## src/rtl/alu_operand_stage_pkg.sv

```systemverilog
// Shared constants and types for the ALU operand stage (register file, operand latches, status flags).
package alu_operand_stage_pkg;

    localparam int unsigned DATA_W    = 16;
    localparam int unsigned ADDR_W    = 3;
    localparam int unsigned REG_COUNT = 2 ** ADDR_W;

    localparam logic S_SEL_REG = 1'b0;
    localparam logic S_SEL_IMM = 1'b1;

    typedef struct packed {
        logic n;
        logic z;
        logic c;
    } flags_t;

endpackage

```

## src/rtl/alu_operand_stage_if.sv

```systemverilog
// Datapath-side bus of the operand stage: write-back, operand read request, flags, and registered results.
interface alu_operand_stage_if;
    import alu_operand_stage_pkg::*;

    logic              W_En;
    logic [ADDR_W-1:0] W_Addr;
    logic [DATA_W-1:0] W_Data;
    logic [ADDR_W-1:0] R_Addr;
    logic [ADDR_W-1:0] S_Addr;
    logic              S_Sel;
    logic [DATA_W-1:0] Imm;
    logic              Rd_En;
    logic              Flag_Ld;
    logic              N_in;
    logic              Z_in;
    logic              C_in;
    logic [DATA_W-1:0] R;
    logic [DATA_W-1:0] S;
    logic              Op_Valid;
    logic              N;
    logic              Z;
    logic              C;

    modport master (
        output W_En, W_Addr, W_Data, R_Addr, S_Addr, S_Sel, Imm, Rd_En,
               Flag_Ld, N_in, Z_in, C_in,
        input  R, S, Op_Valid, N, Z, C
    );

    modport slave (
        input  W_En, W_Addr, W_Data, R_Addr, S_Addr, S_Sel, Imm, Rd_En,
               Flag_Ld, N_in, Z_in, C_in,
        output R, S, Op_Valid, N, Z, C
    );

endinterface

```

## src/rtl/alu_operand_stage_regfile8x16.sv

```systemverilog
// 8 x 16 register file, one write port and two combinational read ports.
// Define REGFILE_BYPASS_EN to forward same-cycle write data to the read ports.
module alu_operand_stage_regfile8x16
    import alu_operand_stage_pkg::*;
(
    input  logic              clk,
    input  logic              reset,
    input  logic              we_i,
    input  logic [ADDR_W-1:0] waddr_i,
    input  logic [DATA_W-1:0] wdata_i,
    input  logic [ADDR_W-1:0] raddr_a_i,
    input  logic [ADDR_W-1:0] raddr_b_i,
    output logic [DATA_W-1:0] rdata_a_c,
    output logic [DATA_W-1:0] rdata_b_c
);

    logic [DATA_W-1:0] regs_q [REG_COUNT];
    logic [DATA_W-1:0] regs_d [REG_COUNT];

    always_comb begin
        regs_d = regs_q;
        if (we_i) begin
            regs_d[waddr_i] = wdata_i;
        end
    end

    always_ff @(posedge clk or posedge reset) begin
        if (reset) begin
            for (int i = 0; i < int'(REG_COUNT); i++) begin
                regs_q[i] <= '0;
            end
        end else begin
            regs_q <= regs_d;
        end
    end

`ifdef REGFILE_BYPASS_EN
    // Write-through: a read of the address being written sees the new data.
    assign rdata_a_c = (we_i && (waddr_i == raddr_a_i)) ? wdata_i : regs_q[raddr_a_i];
    assign rdata_b_c = (we_i && (waddr_i == raddr_b_i)) ? wdata_i : regs_q[raddr_b_i];
`else
    assign rdata_a_c = regs_q[raddr_a_i];
    assign rdata_b_c = regs_q[raddr_b_i];
`endif

endmodule

```

## src/rtl/alu_operand_stage.sv

```systemverilog
// Operand stage in front of the ALU: register file, R/S operand latches with immediate mux,
// Op_Valid pulse and N/Z/C status register. Optional write forwarding via REGFILE_BYPASS_EN.
module alu_operand_stage
    import alu_operand_stage_pkg::*;
(
    input  logic                clk,
    input  logic                reset,
    alu_operand_stage_if.slave  bus
);

    logic [DATA_W-1:0] rd_r_c;
    logic [DATA_W-1:0] rd_s_c;

    logic [DATA_W-1:0] r_q, r_d;
    logic [DATA_W-1:0] s_q, s_d;
    logic              op_valid_q, op_valid_d;
    flags_t            flags_q, flags_d;

    alu_operand_stage_regfile8x16 u_regfile (
        .clk       (clk),
        .reset     (reset),
        .we_i      (bus.W_En),
        .waddr_i   (bus.W_Addr),
        .wdata_i   (bus.W_Data),
        .raddr_a_i (bus.R_Addr),
        .raddr_b_i (bus.S_Addr),
        .rdata_a_c (rd_r_c),
        .rdata_b_c (rd_s_c)
    );

    always_comb begin
        r_d        = r_q;
        s_d        = s_q;
        flags_d    = flags_q;
        op_valid_d = bus.Rd_En;
        if (bus.Rd_En) begin
            r_d = rd_r_c;
            s_d = (bus.S_Sel == S_SEL_REG) ? rd_s_c : bus.Imm;
        end
        if (bus.Flag_Ld) begin
            flags_d = '{n: bus.N_in, z: bus.Z_in, c: bus.C_in};
        end
    end

    always_ff @(posedge clk or posedge reset) begin
        if (reset) begin
            r_q        <= '0;
            s_q        <= '0;
            op_valid_q <= 1'b0;
            flags_q    <= '0;
        end else begin
            r_q        <= r_d;
            s_q        <= s_d;
            op_valid_q <= op_valid_d;
            flags_q    <= flags_d;
        end
    end

    assign bus.R        = r_q;
    assign bus.S        = s_q;
    assign bus.Op_Valid = op_valid_q;
    assign bus.N        = flags_q.n;
    assign bus.Z        = flags_q.z;
    assign bus.C        = flags_q.c;

endmodule
```

## src/flat_wrapper.sv

```systemverilog
// flat-port wrapper written by rule: the top's interface ports become plain ports
module alu_operand_stage_flat import alu_operand_stage_pkg::*;
  (clk, reset, bus_W_En, bus_W_Addr, bus_W_Data, bus_R_Addr, bus_S_Addr, bus_S_Sel, bus_Imm, bus_Rd_En, bus_Flag_Ld, bus_N_in, bus_Z_in, bus_C_in, bus_R, bus_S, bus_Op_Valid, bus_N, bus_Z, bus_C);
  alu_operand_stage_if bus_i ();
  input  logic clk;
  input  logic reset;
  input wire logic [$bits(bus_i.W_En)-1:0] bus_W_En;
  input wire logic [$bits(bus_i.W_Addr)-1:0] bus_W_Addr;
  input wire logic [$bits(bus_i.W_Data)-1:0] bus_W_Data;
  input wire logic [$bits(bus_i.R_Addr)-1:0] bus_R_Addr;
  input wire logic [$bits(bus_i.S_Addr)-1:0] bus_S_Addr;
  input wire logic [$bits(bus_i.S_Sel)-1:0] bus_S_Sel;
  input wire logic [$bits(bus_i.Imm)-1:0] bus_Imm;
  input wire logic [$bits(bus_i.Rd_En)-1:0] bus_Rd_En;
  input wire logic [$bits(bus_i.Flag_Ld)-1:0] bus_Flag_Ld;
  input wire logic [$bits(bus_i.N_in)-1:0] bus_N_in;
  input wire logic [$bits(bus_i.Z_in)-1:0] bus_Z_in;
  input wire logic [$bits(bus_i.C_in)-1:0] bus_C_in;
  output wire logic [$bits(bus_i.R)-1:0] bus_R;
  output wire logic [$bits(bus_i.S)-1:0] bus_S;
  output wire logic [$bits(bus_i.Op_Valid)-1:0] bus_Op_Valid;
  output wire logic [$bits(bus_i.N)-1:0] bus_N;
  output wire logic [$bits(bus_i.Z)-1:0] bus_Z;
  output wire logic [$bits(bus_i.C)-1:0] bus_C;
  assign bus_i.W_En = bus_W_En;
  assign bus_i.W_Addr = bus_W_Addr;
  assign bus_i.W_Data = bus_W_Data;
  assign bus_i.R_Addr = bus_R_Addr;
  assign bus_i.S_Addr = bus_S_Addr;
  assign bus_i.S_Sel = bus_S_Sel;
  assign bus_i.Imm = bus_Imm;
  assign bus_i.Rd_En = bus_Rd_En;
  assign bus_i.Flag_Ld = bus_Flag_Ld;
  assign bus_i.N_in = bus_N_in;
  assign bus_i.Z_in = bus_Z_in;
  assign bus_i.C_in = bus_C_in;
  assign bus_R = bus_i.R;
  assign bus_S = bus_i.S;
  assign bus_Op_Valid = bus_i.Op_Valid;
  assign bus_N = bus_i.N;
  assign bus_Z = bus_i.Z;
  assign bus_C = bus_i.C;
  alu_operand_stage u_core (.clk(clk), .reset(reset), .bus(bus_i));
endmodule
```

## config.mk

```make
export PLATFORM = asap7
export DESIGN_NAME = alu_operand_stage_flat
export DESIGN_NICKNAME = d
export VERILOG_FILES = /design/src/rtl/alu_operand_stage_pkg.sv /design/src/rtl/alu_operand_stage_if.sv /design/src/rtl/alu_operand_stage_regfile8x16.sv /design/src/rtl/alu_operand_stage.sv /design/src/flat_wrapper.sv
export SDC_FILE = /design/constraint.sdc
export NUM_CORES = 1
export LEC_CHECK = 0
export ABC_CLOCK_PERIOD_IN_PS = 420
export BUFFER_PORTS_ARGS = -buffer_cell BUFx4_ASAP7_75t_R
export CORE_MARGIN = 0.5
export CORE_UTILIZATION = 30
export CORNER = BC
export DETAILED_ROUTE_END_ITERATION = 8
export GPL_TIMING_DRIVEN = 0
export PLACE_DENSITY_LB_ADDON = 0.12
export SLEW_MARGIN = 0
export SYNTH_ARGS = -nofsm -noshare
export SYNTH_HDL_FRONTEND = slang
export SYNTH_SLANG_ARGS = --single-unit
```

## constraint.sdc

```tcl
# times in ps, capacitances in fF
create_clock -name clk -period 420 [get_ports clk]
set_input_delay 63 -clock clk [delete_from_list [all_inputs] [get_ports clk]]
set_output_delay 63 -clock clk [all_outputs]
set_load 1 [all_outputs]
```

; Word level (Yosys, flattened, before mapping)
; Cells that the tools add are included.
[totals]
word_cells = 32
ff_bits = 164
in_bits = 50
out_inout_bits = 36
[op_classes]
reduce_logical = 1
order_cmp = 4
bitwise_logic = 3
n_mux = 10
[ops]
columns = op, n
row1 = $bwmux W128, 1
row2 = $bmux W16 S3, 2
row3 = $mux W16, 6
row4 = $demux W16 S3, 1
row5 = $ge A4 B4 Y1 const B, 3
row6 = $not A3 Y4, 3
row7 = $lt A4 B1 Y1 const B, 1
row8 = $logic_and A1 B1 Y1, 1

; Longest topological paths before layout
; Gate-level depths: netlist of the first run.
[logic_depth]
depth_word = 6
mapped_depth = 7
mapped_depth_nobuf = 4

; Cells and area by module
; Synthesis of the first run repeated with hierarchy kept, for this count alone.
[unflattened]
hier_cells = 1011
area_unflattened_um2 = 140.318
[by_module_without_submodules]
columns = module, area_each_um2, instances, cells_each, seq_area_each_um2
row1 = alu_operand_stage_regfile8x16, 114.380, 1, 822, 48.522
row2 = alu_operand_stage, 25.938, 1, 189, 13.647

; Worst setup path after synthesis of the first run
; No wires, ideal clock.
[synth_timing]
kind = input to register
start = input bus_S_Addr[0]
end = register u_core.s_q[15], in the netlist u_core.bus.S[15]
required_ps = 405.0
path_buffers = 2
arrival_ps = 170.4
setup_slack_ps = 234.6
setup_time_ps = 15.0
path_stages = 6
cell_sequence = BUFx3 > BUFx2 > AND2x2 > AO21x1 > AO222x2 > OAI21x1
[synth_via]
elab_chain_len = 5
[synth_rtl]
columns = element, line
row1 = "start, declared", flat_wrapper.sv:11  ; input wire logic [$bits(bus_i.S_Addr)-1:0] bus_S_Addr;
row2 = $not A3 Y4 (not written as such), alu_operand_stage_regfile8x16.sv:43  ; assign rdata_b_c = regs_q[raddr_b_i];
row3 = $bmux W16 S3, alu_operand_stage_regfile8x16.sv:43
row4 = $mux W16 (not written as such) (2 in series), alu_operand_stage_regfile8x16.sv:43
row5 = $mux W16, alu_operand_stage.sv:38  ; s_d = (bus.S_Sel == S_SEL_REG) ? rd_s_c : bus.Imm;
row6 = "end signal, assigned", alu_operand_stage.sv:48  ; s_q <= '0;
row7 = "end signal, assigned", alu_operand_stage.sv:53  ; s_q <= s_d;
row8 = "end, declared", alu_operand_stage.sv:15  ; logic [DATA_W-1:0] s_q, s_d;
; No other way between the ends. The select of a mux whose other input is x is not followed.
; A chain may end at the register's enable or synchronous reset.

; Final worst setup path of the first run
[layout_timing]
start = register u_core.r_q[7], in the netlist u_core.bus.R[7]
end = output bus_R[7]
[layout_lines]
columns = element, line
row1 = "start, declared", alu_operand_stage.sv:14  ; logic [DATA_W-1:0] r_q, r_d;
row2 = "start signal, assigned", alu_operand_stage.sv:52  ; r_q <= r_d;
row3 = "end, declared", flat_wrapper.sv:19  ; output wire logic [$bits(bus_i.R)-1:0] bus_R;
; No word-level cell between the ends.

==> run summary, run 1 <==
Status = finished, final reports clean
Leading area contributor after synthesis = DFFASRHQNx1
Final Cycle Share = 0.466
Initial Util = 0.303
Peak Freq = 5110 MHz
Placer congestion estimate = 0.597
WL/cell = 2.77 um
Die width = 22.5 um
Clock sink count = 164
Register-to-register setup slack = 267 ps
First-pass GRT wire length = 5.68 mm
Skew-Pair Late Insertion Delay = 63 ps
Data required time of the critical path = 357 ps
Max clock buf depth = 2
Final setup skew = 6.20 ps
Worst Hold Depth = 1
Detailed Route WL = 3.98 mm
Fillers = 2280
Worst reg2reg endpoint = u_core.bus.S[9]
Delay of the slowest critical-path stage = 38 ps
Port Buffer Count = 83
Num CTS Buffers = 17
CTS tree = built
Die H = 22.5 um
Placed cells = 1404
Final net count = 1315
Die area = 504 sq um
Final setup fails = 0
Cell leakage power = 0.0888 uW
Final cell count without fillers = 1436
Post-Syn Instances = 997
Total design power = 2050 uW
DR vias/cell = 7.14
Hold_ws = 7.18 ps
Largest net degree at the start of global routing = 55
Max Cap Viol = 0
Synthesized-area fraction occupied by adder cells = 0
Pre-antenna DRT Iters = 4
Crit path cell chain = INVx1 > BUFx4
Global Route Usage Sum = 0.0962
Yosys warnings = 1
Layout Area Growth over Synthesis = 20.6%
Core Box Area = 456 sq um
I/O Pins = 86
R2r worst-path depth = 4
Post-synthesis xor/xnor area fraction = 0
Kind of critical path = reg2out
Worst VDD drop = 3.96 mV
Startpoint Class = flip-flop
Largest family of logic cells by synthesized area = compound AO/OA/AOI/OAI gates
Reg-to-Reg Start = u_core.u_regfile.regs_q[9]
Hold buffer count at cts = 0
1st-iter DRT viols = 204
Worst-path fanout max = 2
Top cell type's share of synthesized area = 0.450
Row count = 79
PD cells = 12300 nW/um^2
Root Driver = BUFx8
Post-CTS setup buffers = 0
Slew Viols, Final = 0
HPWL after detailed placement = 3.09 mm
Crit. End Element = output port
Compound-gate portion of the synthesized area = 0.268
CP arrival = 133 ps
Simple-gate portion of the synthesized area = 0.197
Final Hold Vio Count = 0
Worst slew pin tran = 134 ps
Crit path to = bus_R[7]
Post-CTS Resized = 0
Fraction of layout cells with a size suffix above 1 = 0.383
Residual DRC = 0
Diodes inserted = 0
Total negative setup slack = 0 ps
Post-DRT Antenna Nets = 0
Register area share after synthesis = 0.450
Avg Cell Area, Syn = 0.139 sq um
Worst hold path type = in2reg
Critical path's slowest cell = DFFASRHQNx1
Total gr overflow = 0
Setup crit start = u_core.bus.R[7]
CTS H-tree lvls = 4
Hold_sp = bus_Rd_En
Synth area leaders = DFFASRHQNx1 45%, NAND2x1 13%, OA21x2 10%
Slew Limit Headroom = 0.580
Vias = 10246
Vias in the first global route = 8830
Reg clk slew, reported paths = 11 ps
Final min period = 196 ps
Netlist Area Pre-Place = 138 sq um
Yosys cell types = 25
Post-synthesis register bit count = 164
Unrepaired setup endpoints after global routing = false
## flip-flops by register name, summed over array words and instances, names as in the netlist
register,flops
u_core.u_regfile.regs_q,128
u_core.bus.N,1
u_core.bus.C,1
u_core.bus.R,16
u_core.bus.Z,1
u_core.bus.Op_Valid,1
u_core.bus.S,16
## layout by cell type, fill, tap and decap left out, types with 3 or more instances in the layout
cell         instances
BUFx8                3
INVx1              108
TIEHIx1            164
BUFx12f              6
OR4x1                3
OR3x1               36
NOR2x1              16
OA22x2               7
BUFx4               83
OAI21x1             23
INVx3                5
BUFx3                9
OR2x2               17
BUFx16f             19
NAND2x1            199
BUFx2               51
OA211x2             80
DFFASRHQNx1        164
AND2x2              39
OA21x2             138
BUFx6f               3
AOI22x1              8
AO222x2             16
INVx5                6
AO21x1              66
## layout make-up
| class | count | area [sq um] | share of cell area |
|---|---|---|---|
| tie | 164 | 7.17 | 0.0431 |
| clock buffer | 20 | 5.89 | 0.0354 |
| clock inverter | 12 | 1.33 | 0.00797 |
| multi-input combinational | 650 | 64.2 | 0.386 |
| sequential | 164 | 62.2 | 0.373 |
| inverter | 111 | 4.93 | 0.0296 |
| timing repair buffer | 86 | 9.43 | 0.0567 |
| buffer | 71 | 6.75 | 0.0405 |
| tap | 158 | 4.61 | 0.0277 |
## worst max-delay path: cells and delay by family (launching register included)
family	cells	cell delay [ps]
flip-flops	1	38
buffers and inverters	2	34
## how the worst min path moves through the flow
stage | to | slack (ps)
final | u_core.bus.Op_Valid | 7
after global routing | u_core.bus.Op_Valid | 4
after CTS | u_core.bus.Op_Valid | 3
after detailed placement | u_core.bus.S[1] | 47
after global placement | u_core.bus.S[7] | 47
after floorplan | u_core.u_regfile.regs_q[101] | 47
## power breakdown
group | internal (uW) | switching [uW] | total (uW)
combinational | 318 | 232 | 551
clock | 421 | 281 | 702
sequential | 681 | 113 | 794
## routing by layer
| metal | part of all wire | track usage | vias to the layer above | routed length, um |
|---|---|---|---|---|
| M3 | 0.50 | 0.196 | 497 | 2000 |
| M7 | 0 | 0 | - | 0 |
| M6 | 0 | 0 | 0 | 0 |
| M1 | - | - | 3716 | - |
| M2 | 0.41 | 0.232 | 5969 | 1650 |
| M5 | 0.017 | 0.0217 | 0 | 69 |
| M4 | 0.066 | 0.0200 | 64 | 264 |
## cell usage after synthesis
cell type and instances:
INVx3 1, AO222x2 16, AOI21x1 1, BUFx4f 2, AO21x1 66, OR3x1 36
NOR2x1 16, OA22x2 7, DFFASRHQNx1 164, AND2x2 39, OR2x2 17, INVx2 1
OAI21x1 23, AND3x1 1, TIEHIx1 1, BUFx6f 3, OR4x1 3, AOI22x1 8
INVx1 109, OA211x2 80, BUFx2 51, BUFx12f 6, BUFx3 9, NAND2x1 199
OA21x2 138
## stage by stage
step | utilization | worst slack, ps | instance area (sq um)
floorplan | - | 48.8 | 145
global placement | 0.347 | -88.7 | 158
detailed placement | 0.349 | 198 | 159
CTS | 0.365 | 220 | 167
global route | 0.365 | 218 | 167
finish | 0.365 | 224 | 167
## cells by family after synthesis
group	Yosys count
AO/OA/AOI/OAI	339
AND/OR/NAND/NOR	311
buffers and inverters	182
flip-flops	164
other	1
(Power assumes the default switching activity.)
==> inputs of run 2 (changes only) <==
Settings changed: ABC_AREA from default to 1, ABC_CLOCK_PERIOD_IN_PS 420 to 160.
Clock period 420 ps to 160 ps, I/O delays scaled along.
==> run 2 against run 1 <==
Against the previous run: global-route usage increased by 0.90 points; clock power rose to 2.6 times the previous value; critical path type unchanged; via count grew 13%; critical path depth unchanged; first-iteration DRC count shrank 23%.
==> run summary, run 2 <==
Residual DRC = 0 (unchanged)
Post-Syn Instances = 1132 (+14%)
PnR worst setup slack = 2.75 ps (-222 ps)
Final cell count without fillers = 1673 (+17%)
Worst VDD drop = 9.07 mV (+130%)
Total gr overflow = 0 (unchanged)
Yosys cell types = 21 (-16%)
DRT M2 WL = 2.06 mm (+25%)
Grt peak-use layer = M2
Worst slew pin tran = 157 ps (+22.7 ps)
Initial Util = 0.305 (+0.00199)
Max reg flops = 128 (unchanged)
Root Driver = BUFx8
Fillers = 2573 (+13%)
Die H = 23.4 um (+4.3%)
Largest family of logic cells by synthesized area = compound AO/OA/AOI/OAI gates
Max clock buf depth = 2 (unchanged)
Post-synthesis xor/xnor area fraction = 0 (unchanged)
Avg Cell Area, Syn = 0.133 sq um (-3.8%)
Pre-antenna DRT Iters = 3 (-1)
DR vias/cell = 6.89 (-3.4%)
Placer congestion estimate = 0.577 (-3.3%)
Reg clk slew, reported paths = 12 ps (about the same)
Top reg by flops = u_core.u_regfile.regs_q
I/O Pins = 86 (unchanged)
Area occupied by multi-input gates = 75.2 sq um (+17%)
Final setup fails = 0 (unchanged)
Num CTS Buffers = 17 (unchanged)
Worst hold path type = in2reg
CTS tree = built
Synth area leaders = DFFASRHQNx1 41%, AOI21x1 9.1%, NAND2x1 8.9%
Post-DRT Antenna Nets = 0 (unchanged)
Register area share after synthesis = 0.412 (-0.0380)
PD cells = 28500 nW/um^2 (+130%)
Hold_sp = bus_Rd_En
Slew Viols, Final = 0 (unchanged)
Synth top cells by count = 164 x DFFASRHQNx1, 153 x NAND2x1, 124 x AO21x1, 124 x NOR2x1, 122 x INVx1
Synthesized-area fraction occupied by adder cells = 0 (unchanged)
Commonest cells after routing, fill and taps aside = 164 x DFFASRHQNx1, 164 x TIEHIx1, 153 x NAND2x1
Netlist Area Pre-Place = 151 sq um (+9.2%)
Compound-gate portion of the synthesized area = 0.325 (+0.0567)
Register area = 62.2 sq um (unchanged)
HPWL after detailed placement = 3.55 mm (+15%)
Post-synthesis register bit count = 164 (unchanged)
Placed cells = 1539 (+9.6%)
Detailed Route WL = 4.70 mm (+18%)
M4 usage = 0.0255 (+0.00548)
Max Cap Viol = 0 (unchanged)
Most frequent cell after synthesis = DFFASRHQNx1
Vias = 11532 (+13%)
Final min period = 157 ps
Largest net degree at the start of global routing = 68 (+24%)
Die area = 549 sq um (+8.8%)
Worst reg2reg endpoint = u_core.bus.S[9]
Clock sink count = 164 (unchanged)
Leading area contributor after synthesis = DFFASRHQNx1
Cell leakage power = 0.0886 uW (-0.18%)
Kind of critical path = reg2out
WL/cell = 2.81 um (+1.3%)
Worst-path fanout max = 2 (unchanged)
Data required time of the critical path = 136 ps (-221 ps)
Status = finished, final reports clean
Skew-Pair Late Insertion Delay = 62 ps (about the same)
Top_reg_cell synth = DFFASRHQNx1
CTS H-tree lvls = 4 (unchanged)
Core Box Area = 495 sq um (+8.5%)
Register-to-register setup slack = 10 ps (-257 ps)
Slew Limit Headroom = 0.510 (-0.0708)
Reg-to-Reg Start = u_core.u_regfile.regs_q[25]
GRT M3 Usage = 0.199 (+0.00283)
Unrepaired setup endpoints after global routing = true
Vias in the first global route = 10107 (+14%)
Global Route Usage Sum = 0.105 (+0.00898)
Crit. End Element = output port
R2r worst-path depth = 6 (+2)
Worst Hold Depth = 4 (+3)
GR Layer Usage M2 = 0.272 (+0.0397)
Pre-CTS setup slack = -2.72 ps (-200 ps)
CP arrival = 133 ps (about the same)
M3 WL = 2.20 mm (+9.9%)
Total design power = 5300 uW (+160%)
Simple-gate portion of the synthesized area = 0.174 (-0.0230)
WHS Endpoint = u_core.bus.Op_Valid
1st-iter DRT viols = 157 (-23%)
Diodes inserted = 0 (unchanged)
Port Buffer Count = 78 (-6.0%)
Asr flop ratio synth = 1.00 (unchanged)
Fraction of layout cells with a size suffix above 1 = 0.283 (-0.0997)
Top cell type's share of synthesized area = 0.412 (-0.0380)
Final Hold Vio Count = 0 (unchanged)
Final setup skew = 5.71 ps (-0.491 ps)
Yosys warnings = 1 (unchanged)
First-pass GRT wire length = 6.74 mm (+19%)
Final Cycle Share = 0.983
Startpoint Class = flip-flop
Final net count = 1547 (+18%)
Row count = 82 (+3.8%)
M4 WL = 373 um (+41%)
Layout Area Growth over Synthesis = 23.4%
Die width = 23.4 um (+4.3%)
Peak Freq = 6360 MHz
run 2: logic make-up (layout without fill, tap and decap cells):
logic type | Yosys count | count (layout)
AOI/OAI and AO/OA | 460 | 460
and+or+nand+nor | 296 | 296
buffers and inverters | 211 | 425
DFF | 164 | 164
other | 1 | 164
run 2: timing repair:
action	CTS	global route
pin swaps	0	0
endpoints found under the hold margin	146	1
gates resized for setup	3	2
setup endpoints to repair	6	18
hold buffers	82	1
setup buffers	4	16
run 2: layer usage:
layer,share of wire,up-vias
M7,0,-
M3,0.47,552
M5,0.013,0
M2,0.44,6693
M4,0.079,60
M6,0,0
M1,-,4227
run 2: final cells by class:
type                            count  share of cell area
Inverter                          129              0.0314
Clock inverter                      7             0.00306
Sequential cell                   164               0.334
Tie cell                          164              0.0386
Timing Repair Buffer              183              0.0885
Tap cell                          164              0.0257
Clock buffer                       24              0.0335
Multi-Input combinational cell    756               0.404
Buffer                             82              0.0407
run 2: worst max-delay path: stages (launching register included):
cell and delay, ps:
DFFASRHQNx1 45, INVx1 12, BUFx4f 14
run 2: how the worst max path moves through the flow:
stage	end	slack [ps]	depth (start not counted)	start
floorplan	u_core.bus.R[15]	28	8	bus_R_Addr[0]
global placement	u_core.bus.S[3]	-43	2	reset
detailed placement	u_core.u_regfile.regs_q[67]	-3	7	bus_W_Addr[2]
CTS	bus_N	-0.2	2	u_core.bus.N
global route	bus_N	-3	2	u_core.bus.N
finish	bus_N	3	2	u_core.bus.N
run 2: through the flow:
stage,hold WS [ps],utilization,instance area [sq um],setup TNS (ps)
4_1_cts,0.194,0.373,185,-0.237
3_3_place_gp,30.9,0.345,171,-4007
5_1_grt,0.520,0.376,186,-4.59
6_report,4.69,0.376,186,0
3_5_place_dp,30.8,0.346,171,-23.1
2_1_floorplan,14.0,-,158,0
run 2: where the power goes:
group	switching, uW	internal, uW	leakage [uW]
Combinational	788	718	0.0626
Clock	701	1120	0.00656
Sequential	270	1700	0.0195
Total	1760	3540	0.0886
